### src/rtl/jstepper.sv
// ============================================================================
//  Module      : jstepper
//  Description : CPU clock-phase generator and one-hot step ring counter.
//                A tick is four phases of DIV system clocks each. clk_e is
//                high in phases 0..2 and clk_s in phase 1 only, so clk_s is
//                always nested inside clk_e by at least DIV clocks on each side.
//                The step ring advances once per tick at the tick boundary
//                (phase 3, last divider count). At that boundary halt freezes
//                everything and restart forces the ring back to step 0.
//  Options     : JSTEPPER_SINGLE_STEP_EN - adds step_req and a sticky request
//                flag. Without a pending request every boundary behaves as a
//                halt, so each step_req gives exactly one tick.
//  Revision    : 1.0 - initial release
// ============================================================================
`default_nettype none

module jstepper #(
    parameter int NSTEPS = 6,
    parameter int DIV    = 1
) (
    input  logic              clk,
    input  logic              reset,
    input  logic              halt,
    input  logic              restart,
`ifdef JSTEPPER_SINGLE_STEP_EN
    input  logic              step_req,
`endif
    output logic              clk_e,
    output logic              clk_s,
    output logic [NSTEPS-1:0] step,
    output logic              cycle_end
);

    // Divider counter width; a one-bit counter is kept even when DIV == 1.
    localparam int CW = (DIV > 1) ? $clog2(DIV) : 1;

    localparam logic [CW-1:0]     DIV_LAST   = CW'(DIV - 1);
    localparam logic [CW-1:0]     DIV_ONE    = CW'(1);
    localparam logic [NSTEPS-1:0] STEP_FIRST = {{(NSTEPS-1){1'b0}}, 1'b1};

    // Clock phase encoding within one CPU tick.
    localparam logic [1:0] PH_0 = 2'd0;
    localparam logic [1:0] PH_1 = 2'd1;
    localparam logic [1:0] PH_2 = 2'd2;
    localparam logic [1:0] PH_3 = 2'd3;

    logic [CW-1:0]     div_cnt_q, div_cnt_d;
    logic [1:0]        phase_q,   phase_d;
    logic [NSTEPS-1:0] step_q,    step_d;

    logic              div_last;
    logic              boundary;
    logic              stall;
    logic              advance;

    // Boundary detection: last system clock of phase 3 ends the tick.
    always_comb begin
        div_last = (div_cnt_q == DIV_LAST);
        boundary = div_last && (phase_q == PH_3);
    end

`ifdef JSTEPPER_SINGLE_STEP_EN
    logic flag_q, flag_d;

    // With no pending step request a boundary stalls exactly like halt.
    always_comb begin
        stall = halt || !flag_q;
    end

    // Sticky request flag: set by step_req, consumed by an advancing boundary
    // unless a fresh request lands on that same clock.
    always_comb begin
        flag_d = flag_q || step_req;
        if (advance && !step_req) begin
            flag_d = 1'b0;
        end
    end

    // Request flag register.
    always_ff @(posedge clk) begin
        if (reset) begin
            flag_q <= 1'b0;
        end else begin
            flag_q <= flag_d;
        end
    end
`else
    // Free-running ring: only halt can stall a boundary.
    always_comb begin
        stall = halt;
    end
`endif

    // A boundary that is not stalled leaves the tick and moves the ring.
    always_comb begin
        advance = boundary && !stall;
    end

    // Next-state for divider, phase and step ring.
    always_comb begin
        div_cnt_d = div_cnt_q;
        phase_d   = phase_q;
        step_d    = step_q;
        if (!div_last) begin
            div_cnt_d = div_cnt_q + DIV_ONE;
        end else if (phase_q != PH_3) begin
            div_cnt_d = '0;
            phase_d   = phase_q + 2'd1;
        end else if (advance) begin
            // Tick boundary: restart wins over normal rotation. While stalled
            // the divider and phase are simply held at the boundary.
            div_cnt_d = '0;
            phase_d   = PH_0;
            if (restart) begin
                step_d = STEP_FIRST;
            end else begin
                step_d = {step_q[NSTEPS-2:0], step_q[NSTEPS-1]};
            end
        end
    end

    // State registers; reset abandons any partial tick immediately.
    always_ff @(posedge clk) begin
        if (reset) begin
            div_cnt_q <= '0;
            phase_q   <= PH_0;
            step_q    <= STEP_FIRST;
        end else begin
            div_cnt_q <= div_cnt_d;
            phase_q   <= phase_d;
            step_q    <= step_d;
        end
    end

    // Output decode. Phase 3 is also the halted phase, so the enable and set
    // strobes are naturally quiet while stalled.
    always_comb begin
        clk_e     = (phase_q == PH_0) || (phase_q == PH_1) || (phase_q == PH_2);
        clk_s     = (phase_q == PH_1);
        step      = step_q;
        cycle_end = advance && (restart || step_q[NSTEPS-1]);
    end

endmodule

`default_nettype wire
### config.mk
export PLATFORM = asap7
export DESIGN_NAME = jstepper
export DESIGN_NICKNAME = d
export VERILOG_FILES = /design/src/rtl/jstepper.sv
export SDC_FILE = /design/constraint.sdc
export NUM_CORES = 1
export LEC_CHECK = 0
export ABC_AREA = 1
export BUFFER_PORTS_ARGS = -buffer_cell BUFx2_ASAP7_75t_R
export CELL_PAD_IN_SITES_DETAIL_PLACEMENT = 1
export CELL_PAD_IN_SITES_GLOBAL_PLACEMENT = 1
export CORE_UTILIZATION = 40
export CORNER = TC
export CTS_CLUSTER_SIZE = 10
export DETAILED_ROUTE_END_ITERATION = 10
export PLACE_DENSITY_LB_ADDON = 0.1
export SYNTH_ARGS = -nofsm -noshare
export SYNTH_HDL_FRONTEND = slang
export SYNTH_SLANG_ARGS = --single-unit
export TNS_END_PERCENT = 5
### constraint.sdc
# times in ps, capacitances in fF
create_clock -name clk -period 200 [get_ports clk]
set_input_delay 20 -clock clk [delete_from_list [all_inputs] [get_ports clk]]
set_output_delay 20 -clock clk [all_outputs]
set_load 1 [all_outputs]
# --- Word level (Yosys, flattened, before mapping) ---
# Cells that the tools add are included.
totals:
  ff_bits: 9
  input_bits: 4
  out_inout_bits: 9
  elab_cells: 26
classes:
  n_addsub: 2
  n_eq_ne: 4
  mux: 3
  bitwise: 2
  reduce_logical: 12
op_table:
  columns: ["cell", "count"]
  rows:
  - ["two-way mux 6 bit", 1]
  - ["== test 2 bit, second input constant", 2]
  - ["two-way mux 2 bit", 2]
  - ["logical AND 1 bit", 3]
  - ["logical OR 1 bit", 3]
  - ["AND reduction 3 bit", 1]
  - ["adder 2 x 1 -> 2 bit, second input constant", 1]
  - ["== test 2 x 1 -> 1 bit, second input constant", 1]
  - ["logical NOT 2 bit", 1]
  - ["inequality test 2 bit, second input constant", 1]
  - ["inverter 1 bit", 2]
  - ["AND reduction 2 bit", 1]
  - ["nonzero test 2 bit", 1]
  - ["OR reduction 2 bit", 1]
  - ["adder 1 bit, second input constant", 1]
  - ["logical NOT 1 bit", 1]

# --- Depth between registers and ports, before layout ---
# Gate-level depths: netlist (run 1).
depth:
  depth_word: 5
  depth_mapped: 5
  ltp_nobuf: 5

# --- Worst setup path after synthesis (run 1) ---
# OpenSTA, ideal clock, no wires.
synth_timing:
  path_kind: "reg2reg"
  from: "reg phase_q[0]"
  to: "reg phase_q[1]"
  setup_time_ps: 20.1
  arrival_time_ps: 159.0
  required_ps: 179.9
  slack_ps: 20.9
  stages_incl_launch_ff: 4
  path_buffers: 0
  period_less_slack_ps: 179.1
  path_cell_list: "DFFHQNx1 -> NOR2x2 -> NAND2x2 -> AND3x2"
synth_between:
  elab_chain_len: 5
  elab_cells_between_ends: 8
  cone_classes: "1 x add/sub; 2 x eq/ne; 1 x mux; 4 x reduce/logical"
synth_lines:
  columns: ["element", "line_no", "source"]
  rows:
  - ["start: declaration", "48", "logic [1:0] phase_q, phase_d;"]
  - ["start signal: assignment", "130", "phase_q <= phase_d;"]
  - ["== test 2 bit", "59", "boundary = div_last && (phase_q == PH_3);"]
  - ["logical AND 1 bit", "59", null]
  - ["logical AND 1 bit", "96", "advance = boundary && !stall;"]
  - ["nonzero test 2 bit (no source line)", null, null]
  - ["AND reduction 2 bit (no source line)", null, null]
# Several ways; a longest one is shown, not always the timed one.
# A chain may end at the register's enable or synchronous reset.

# --- Worst setup path after layout (run 1) ---
layout_timing:
  from: "reg step_q[5] (netlist: step[5])"
  to: "out cycle_end"
layout_between:
  elab_chain_len: 2
layout_lines:
  columns: ["element", "line_no", "source"]
  rows:
  - ["start: declaration", "49", "logic [NSTEPS-1:0] step_q, step_d;"]
  - ["start signal: assignment", "131", "step_q <= step_d;"]
  - ["logical OR 1 bit", "141", "cycle_end = advance && (restart || step_q[NSTEPS-1]);"]
  - ["logical AND 1 bit", "141", null]
  - ["end: declaration", "31", "output logic cycle_end"]
# Every way passes these cells.

==> results of run 1 <==
==> critical path: stages, from the launching register on <==
cell and delay, ps:
DFFHQNx1 54, INVx2 11, OR2x2 25, NAND3x1 18, INVx1 11, BUFx3 18
==> what timing repair did <==
| action | in CTS | in global routing |
|---|---|---|
| resized for setup | 2 | 0 |
| pin swaps | 2 | 0 |
| endpoints found under the setup margin | 1 | 1 |
| setup buffers | 5 | 1 |
==> layout make-up <==
class	count	area share (%)
multi-input combinational	35	40.41
clock buffer	4	2.907
tap	30	8.721
timing repair buffer	19	14.97
inverter	12	6.250
sequential	9	26.31
tie	1	0.4360
==> synth_stat cells, drive strengths merged <==
cell	count	area share, %
INV	12	8.4
DFFHQN	9	35
NOR2	8	11
AOI21	7	11
NAND2	6	7.8
NAND3	6	13
OAI21	5	7.8
BUF	2	1.9
AND3	1	1.4
OA21	1	1.4
OR2	1	1.2
TIELO	1	0.58
==> per-stage QoR <==
step / instances / total power [uW]
6_report: 110 / 112.0
5_1_grt: 110 / 115.8
3_3_place_gp: 100 / 73.02
4_1_cts: 109 / 112.6
3_5_place_dp: 100 / 73.05
2_1_floorplan: 59 / 69.88
==> routing by layer <==
metal / part of all wire, % / track usage [%]
M2: 51 / 9.862
M3: 41 / 6.255
M4: 5.0 / 1.753
M5: 3.3 / 2.107
M6: 0 / 0
M7: 0 / 0
==> cell usage in the layout (no fill, tap or decap) <==
master | Yosys | routed
AND3x2 | 1 | 1
NOR2x2 | 2 | 2
BUFx2 | 2 | 15
OA21x2 | 1 | 1
OR2x2 | 1 | 1
TIELOx1 | 1 | 1
NAND3x1 | 6 | 6
INVx1 | 8 | 8
INVx4 | 1 | 1
DFFHQNx1 | 9 | 8
NAND2x2 | 1 | 1
NOR2x1 | 6 | 6
DFFHQNx2 | 0 | 1
AOI21x1 | 7 | 7
NAND2x1 | 5 | 5
BUFx3 | 0 | 8
INVx2 | 2 | 2
OAI21x1 | 5 | 5
INVx3 | 1 | 1
==> final timing paths <==
path	slack (ps)	endpoint	cells after the start	from
worst min register to register	71	step[4]$_SDFFE_PP0P_	3	step[4]$_SDFFE_PP0P_
worst max register to register	11	phase_q[1]$_SDFFE_PP0P_	5	phase_q[0]$_SDFFE_PP0P_
worst min-delay path	5	step[1]$_SDFFE_PP0P_	2	reset
worst max-delay path	4	cycle_end	5	step[5]$_SDFFE_PP0P_
==> cell families (layout without fill, tap and decap cells) <==
kind of cell	count (synthesis)	in the layout	share of synthesized area [%]
and+or+nand+nor	22	22	34.05
other	1	1	0.5837
AOI/OAI and AO/OA	13	13	20.04
DFF	9	9	35.02
buffers and inverters	14	35	10.31
==> power groups by stage <==
stage | Sequential (uW) | Clock [uW] | Combinational (uW)
detailed placement | 58.4 | 0 | 14.6
CTS | 56.0 | 39.4 | 17.2
finish | 56.0 | 38.9 | 17.0
floorplan | 58.3 | 0 | 11.6
global placement | 58.4 | 0 | 14.6
global route | 55.9 | 42.0 | 17.9
==> registers in the layout, summed over array words and instances, names as in the netlist <==
register,cells
div_cnt_q,1
phase_q,2
step,6
==> impl_metrics.yaml, run 1 <==
final_layout:
  insertedDiodeCount: 0
  final_net_count: 85
  final_cell_area_um2: 10.03
  utilization_pct: 58.06
  final.fill_count: 130
  fraction_of_layout_cells_with_a_size_suffix_above_1_pct: 42.50
  multi_input_area_um2: 4.053
  synthToLayoutAreaGrowth_pct: 33.85
  regArea_um2: 2.639
grt:
  globalRouteTotalUtil_pct: 4.018
  grt_pass1_wl_um: 204
  overflow: 0
  grt_start_max_net_pins: 9
  first_global_vias: 503
power:
  static_power_due_to_leakage_uw: 0.008760
  ir_drop_mv: 2.543
  internal-power_uw: 81.23
  clkPwrFrac_pct: 34.7
  seq_power_share_pct: 50.0
  comb_power_share_pct: 15.2
  power.net_switching_uw: 30.71
  power.density_cell_area_mw_per_mm2: 11160
  switching_share_pct: 27.43
timing:
  fin_tns_setup_ps: 0
  slew_viol_final: 0
  postLayoutSetupSlackWorst_ps: 3.934
  skew_ps: 2.540
  max_slew_margin_pct: 77.14
  max_clock_freq_mhz: 5100
  worst_hold_slack_ps: 5.298
  worstMarginPinSlew_ps: 73.14
  rsz_0062_raised_after_global_routing: "yes"
  final.period_utilization_pct: 98.03
  setup-violations-final: 0
  timing_hold_violations_final: 0
  period_minus_slack_ps: 196.1
clock_network:
  tritoncts.num_buffers: 3
  htree_levels: 1
  max_root_sink_buffers: 2
  clk_latency_ps: 38
  tritoncts: "built"
  cts-hold-fix-buffers: 0
  cts.sink_count: 9
  clk_pin_slew_worst_paths_ps: 19
  cts_root_buf: "BUFx2"
placed_design:
  place_ws_ps: 10.13
  dp_hpwl_um: 97.80
  placement.io_buffers: 12
  placement.cell_area_um2: 9.185
  gpl.final_weighted_congestion: 0.5033
worst_setup_path:
  critical_path_class: "flop to output pin"
  worst_ep_arrival_ps: 176
  timing.critical_path.from_type: "flop"
  critical_path_sink_type: "output pin"
  crit_path_max_fanout: 3
  worst-endpoint-required_ps: 180
drt:
  dr.first_iter.drc_count: 2
  num_vias: 499
  m4RoutedLength_um: 6
  drt.antenna.violating_nets: 0
  drt_first_pass_iters: 2
  routed_wl_um: 120
  m3_length_um: 49
  routed_via_density: 4.536
  drc: 0
  detail_route.wirelength.m2_um: 61
  route.detailed.wl_per_inst_um: 1.091
synth:
  synth-seq-area-share_pct: 35.02
  post_synth_inst_count: 59
  syn_area_um2: 7.494
  ys.warnings.count: 1
  ys_ff_latch: 9
  post_synth.cell_area_avg_um2: 0.1270
  mappedNetlistNets: 63
  ys_types: 17
worst_hold_path:
  hold_path.class: "input port to flop"
die:
  num_rows: 15
  ioPinCount: 13
  die_area_um2: 40.04
  initial_standard_cell_utilization_of_the_core_pct: 43.38
  placeableCoreArea_um2: 17.28
  die-height_um: 6.328
  floorplan.die.width_um: 6.328
flow_run:
  drv_cap: 0
outcome:
  outcome: "complete, no violations"
Power figures use the tool's default switching activity.
==> inputs of run 2 (changes only) <==
--- a/config.mk
+++ b/config.mk
@@ -9,7 +9,7 @@
 export BUFFER_PORTS_ARGS = -buffer_cell BUFx2_ASAP7_75t_R
 export CELL_PAD_IN_SITES_DETAIL_PLACEMENT = 1
 export CELL_PAD_IN_SITES_GLOBAL_PLACEMENT = 1
-export CORE_UTILIZATION = 40
+export CORE_UTILIZATION = 37
 export CORNER = TC
 export CTS_CLUSTER_SIZE = 10
 export DETAILED_ROUTE_END_ITERATION = 10
==> run 2 against run 1 <==
Compared with the run above: the flow now finishes with violations (negative setup slack); first-iteration DRC count down 100%; cell area up 3.6%; global-route usage up 0.62 points; largest power group is now the clock network; critical path type unchanged; routed wire length up 19%.
==> impl_metrics.yaml, run 2 (synthesis results as in run 1) <==
grt:
  first_global_vias: 566
  grt_start_max_net_pins: 9
  grt_pass1_wl_um: 233
  overflow: 0
  globalRouteTotalUtil_pct: 4.638
outcome:
  violations: "negative setup slack"
  outcome: "finished, violations left"
clock_network:
  clk_latency_ps: 40
  cts-hold-fix-buffers: 0
  tritoncts: "built"
  cts_root_buf: "BUFx2"
  max_root_sink_buffers: 2
  clk_pin_slew_worst_paths_ps: 21
  htree_levels: 1
  tritoncts.num_buffers: 3
  cts.sink_count: 9
drt:
  m4RoutedLength_um: 9
  drt.antenna.violating_nets: 0
  routed_wl_um: 143
  route.detailed.wl_per_inst_um: 1.254
  drt_first_pass_iters: 1
  m3_length_um: 68
  routed_via_density: 4.833
  num_vias: 551
  drc: 0
  dr.first_iter.drc_count: 0
  detail_route.wirelength.m2_um: 59
timing:
  skew_ps: 3.195
  period_minus_slack_ps: 203.8
  postLayoutSetupSlackWorst_ps: -3.849
  max_clock_freq_mhz: 4906
  final.period_utilization_pct: 101.9
  rsz_0062_raised_after_global_routing: "yes"
  fin_tns_setup_ps: -3.849
  max_slew_margin_pct: 75.58
  slew_viol_final: 0
  setup-violations-final: 1
  timing_hold_violations_final: 0
  worstMarginPinSlew_ps: 78.13
die:
  initial_standard_cell_utilization_of_the_core_pct: 39.18
  ioPinCount: 13
  floorplan.die.width_um: 6.500
  die_area_um2: 42.25
  placeableCoreArea_um2: 19.13
  num_rows: 16
  die-height_um: 6.500
worst_setup_path:
  timing.critical_path.from_type: "flop"
  worst-endpoint-required_ps: 180
  cpLargestDelayFamily: "flip-flops"
  critical_path_buf_inv_count: 3
  critPathMaxStageDelay_ps: 61
  critical_path_sink_type: "output pin"
  critical_path_class: "flop to output pin"
  crit_path_max_fanout: 2
  timing.critical_path.cells: "INVx2 -> NOR2x2 -> NAND3x1 -> INVx1 -> BUFx3"
  worst_ep_arrival_ps: 184
  timing.critical_path.slowest_stage_cell: "DFFHQNx1"
final_layout:
  final.fill_count: 148
  final_cell_mix: "14 x BUFx2, 10 x BUFx3, 8 x INVx1, 8 x DFFHQNx1, 7 x AOI21x1"
  final_net_count: 87
  insertedDiodeCount: 0
  multi_input_area_um2: 4.053
  regArea_um2: 2.639
  final_cell_area_um2: 10.40
  fraction_of_layout_cells_with_a_size_suffix_above_1_pct: 43.90
  layout.cells.most_common: "BUFx2"
  final_cell_count_no_fill: 114
  largest_register_ff_count: 6
  synthToLayoutAreaGrowth_pct: 38.72
placed_design:
  placed_insts: 104
  placement.io_buffers: 12
  dp_hpwl_um: 105.3
  placement.cell_area_um2: 9.419
  gpl.final_weighted_congestion: 0.4730
power:
  static_power_due_to_leakage_uw: 0.009285
  ir_drop_mv: 5.872
  power_uw: 131.4
  power.density_cell_area_mw_per_mm2: 12640
worst_hold_path:
  hold_path.class: "input port to flop"
flow_run:
  drv_cap: 0
==> run 2: repair_timing <==
item	CTS	global route
pin swaps	2	1
setup buffers	4	2
endpoints found under the setup margin	1	3
resized for setup	2	0
==> run 2: routing by layer <==
layer / global-route usage (%) / part of all wire (%) / up-vias
M7: 0 / 0 / -
M6: 0 / 0 / 0
M5: 2.459 / 4.2 / 0
M4: 2.400 / 6.3 / 9
M3: 9.119 / 48 / 17
M2: 8.821 / 41 / 299
M1: - / - / 226
==> run 2: power breakdown <==
part	total (uW)	internal, uW	switching [uW]
Sequential	55.9	54.5	1.41
Clock	56.7	36.2	20.5
Combinational	18.8	7.47	11.3
==> run 2: per-stage QoR <==
step	util, %	setup slack, ps	hold slack, ps
6_report	54.34	-3.849	4.518
3_5_place_dp	49.24	13.00	50.29
4_1_cts	53.43	-6.131	4.070
5_1_grt	54.34	-11.88	4.052
2_1_floorplan	-	20.86	45.30
3_3_place_gp	49.24	13.80	50.53
==> run 2: final timing paths <==
kind,startpoint,endpoint,slack [ps],cells after the start
setup reg to reg,phase_q[0]$_SDFFE_PP0P_,phase_q[1]$_SDFFE_PP0P_,8,5
setup / recovery,div_cnt_q$_SDFF_PP0_,cycle_end,-4,5
hold / removal,reset,step[1]$_SDFFE_PP0P_,5,2
hold reg to reg,step[2]$_SDFFE_PP0P_,step[2]$_SDFFE_PP0P_,72,3
==> run 2: cell type report <==
type | instances | area share (%)
repair buffers | 21 | 16.13
inverters | 12 | 6.031
flip-flops and latches | 9 | 25.39
well taps | 32 | 8.976
clock buffers | 4 | 4.067
multi-input cells | 35 | 38.99
tie cells | 1 | 0.4208
==> inputs of run 3 (changes only) <==
--- a/config.mk
+++ b/config.mk
@@ -6,7 +6,7 @@
 export NUM_CORES = 1
 export LEC_CHECK = 0
 export ABC_AREA = 1
-export BUFFER_PORTS_ARGS = -buffer_cell BUFx2_ASAP7_75t_R
+export BUFFER_PORTS_ARGS = -buffer_cell BUFx4_ASAP7_75t_R
 export CELL_PAD_IN_SITES_DETAIL_PLACEMENT = 1
 export CELL_PAD_IN_SITES_GLOBAL_PLACEMENT = 1
 export CORE_UTILIZATION = 37
==> run 3 against run 2 <==
Compared with the run above: the run still ends with negative setup slack unresolved; cell count shrank 0.88%; via count is 3.6% lower; cell area rose by 1.4%; power is 13% lower; largest power group is now sequential cells.
==> impl_metrics.yaml, run 3 (synthesis results as in run 1) <==
timing:
  slew_viol_final: 0
  skew_ps: 1.813
  setup-violations-final: 1
  postLayoutSetupSlackWorst_ps: -4.126
  max_slew_margin_pct: 77.00
  final.period_utilization_pct: 102.1
  period_minus_slack_ps: 204.1
  max_clock_freq_mhz: 4899
  worst_hold_slack_ps: 4.213
  fin_tns_setup_ps: -4.126
  timing_hold_violations_final: 0
  rsz_0062_raised_after_global_routing: "yes"
  worstMarginPinSlew_ps: 73.59
drt:
  dr.first_iter.drc_count: 1
  drt.antenna.violating_nets: 0
  routed_wl_um: 131
  route.detailed.wl_per_inst_um: 1.159
  drc: 0
  drt_first_pass_iters: 2
  num_vias: 531
  routed_via_density: 4.699
grt:
  grt_start_max_net_pins: 9
  first_global_vias: 568
  grt_pass1_wl_um: 228
  overflow: 0
  globalRouteTotalUtil_pct: 4.480
die:
  initial_standard_cell_utilization_of_the_core_pct: 39.18
  die_area_um2: 42.25
  num_rows: 16
  floorplan.die.width_um: 6.500
  placeableCoreArea_um2: 19.13
  die-height_um: 6.500
  ioPinCount: 13
clock_network:
  cts.sink_count: 9
  tritoncts: "built"
  tritoncts.num_buffers: 3
  htree_levels: 1
  clk_latency_ps: 39
  max_root_sink_buffers: 2
  clk_pin_slew_worst_paths_ps: 19
  cts_root_buf: "BUFx2"
  cts-hold-fix-buffers: 0
power:
  internal-power_uw: 82.43
  switching_share_pct: 27.79
  ir_drop_mv: 3.651
  seq_power_share_pct: 49.5
  static_power_due_to_leakage_uw: 0.01000
  power.density_cell_area_mw_per_mm2: 10830
  clkPwrFrac_pct: 34.8
  comb_power_share_pct: 15.7
  power.net_switching_uw: 31.73
worst_setup_path:
  timing.critical_path.slowest_stage_cell: "DFFHQNx2"
  critPathMaxStageDelay_ps: 72
  timing.critical_path.cells: "NOR2x2 -> NAND3x1 -> INVx1 -> BUFx4f"
  worst-endpoint-required_ps: 180
  timing.critical_path.from_type: "flop"
  critical_path_class: "flop to output pin"
  critical_path_sink_type: "output pin"
  crit_path_max_fanout: 3
  worst_ep_arrival_ps: 184
final_layout:
  fraction_of_layout_cells_with_a_size_suffix_above_1_pct: 43.21
  layout.cells.most_common: "BUFx4"
  final_cell_mix: "11 x BUFx4, 8 x INVx1, 8 x DFFHQNx1, 8 x BUFx3, 7 x AOI21x1"
  synthToLayoutAreaGrowth_pct: 40.66
  insertedDiodeCount: 0
  final_net_count: 86
  largest_register_ff_count: 6
outcome:
  outcome: "finished, violations left"
  violations: "negative setup slack"
placed_design:
  placement.io_buffers: 12
  gpl.final_weighted_congestion: 0.4806
  dp_hpwl_um: 98.40
worst_hold_path:
  hold_path.class: "input port to flop"
flow_run:
  drv_cap: 0
## run 3: worst max-delay path, delay by kind of cell (launching register included)
kind          cells  cell delay [ps]
buf+inv           2               34
simple gates      2               39
flops             1               72
## run 3: area by class of cell
type	count	area (um^2)
Sequential cell	9	2.639
Fill cell	151	8.588
Timing Repair Buffer	20	1.939
Inverter	12	0.6415
Tie cell	1	0.04374
Tap cell	32	0.9331
Clock buffer	4	0.2916
Multi-Input combinational cell	35	4.053
## run 3: per-stage QoR
step                util [%]  area (um^2)  power (uW)  std cells  setup slack [ps]
finish                 55.11        10.54       114.2        113            -4.126
detailed placement     50.61        9.681       74.54        103             13.62
CTS                    54.12        10.35       115.1        111            -5.709
global placement       50.61        9.681       74.49        103             14.30
floorplan                  -        7.494       69.88         59             20.86
global route           55.11        10.54       118.5        113            -13.33
## run 3: worst paths after layout
path / start / endpoint / slack, ps / depth (start not counted)
setup / recovery: phase_q[0]$_SDFFE_PP0P_ / cycle_end / -4 / 4
hold / removal: reset / step[5]$_SDFFE_PP0P_ / 4 / 2
setup reg to reg: phase_q[1]$_SDFFE_PP0P_ / step[1]$_SDFFE_PP0P_ / 9 / 6
hold reg to reg: div_cnt_q$_SDFF_PP0_ / phase_q[0]$_SDFFE_PP0P_ / 69 / 1
## run 3: timing repair
action,in CTS,in global routing
setup endpoints to repair,2,5
gates resized for setup,2,1
pin swaps,2,0
setup buffers,4,2
## run 3: power by group through the flow
| stage | clock network, uW | registers, uW | logic [uW] |
|---|---|---|---|
| floorplan | 0 | 58.3 | 11.6 |
| global placement | 0 | 58.4 | 16.1 |
| detailed placement | 0 | 58.4 | 16.1 |
| CTS | 41.0 | 56.5 | 17.6 |
| global route | 43.2 | 56.5 | 18.9 |
| finish | 39.7 | 56.5 | 17.9 |
## run 3: routing by layer
| metal | part of all wire [%] | routed length (um) | global-route usage, % | vias up |
|---|---|---|---|---|
| M7 | 0 | 0 | 0 | - |
| M6 | 0 | 0 | 0 | 0 |
| M5 | 6.9 | 9 | 3.484 | 0 |
| M4 | 6.9 | 9 | 2.000 | 11 |
| M3 | 44 | 57 | 7.143 | 18 |
| M2 | 42 | 55 | 9.793 | 278 |
| M1 | - | - | - | 224 |
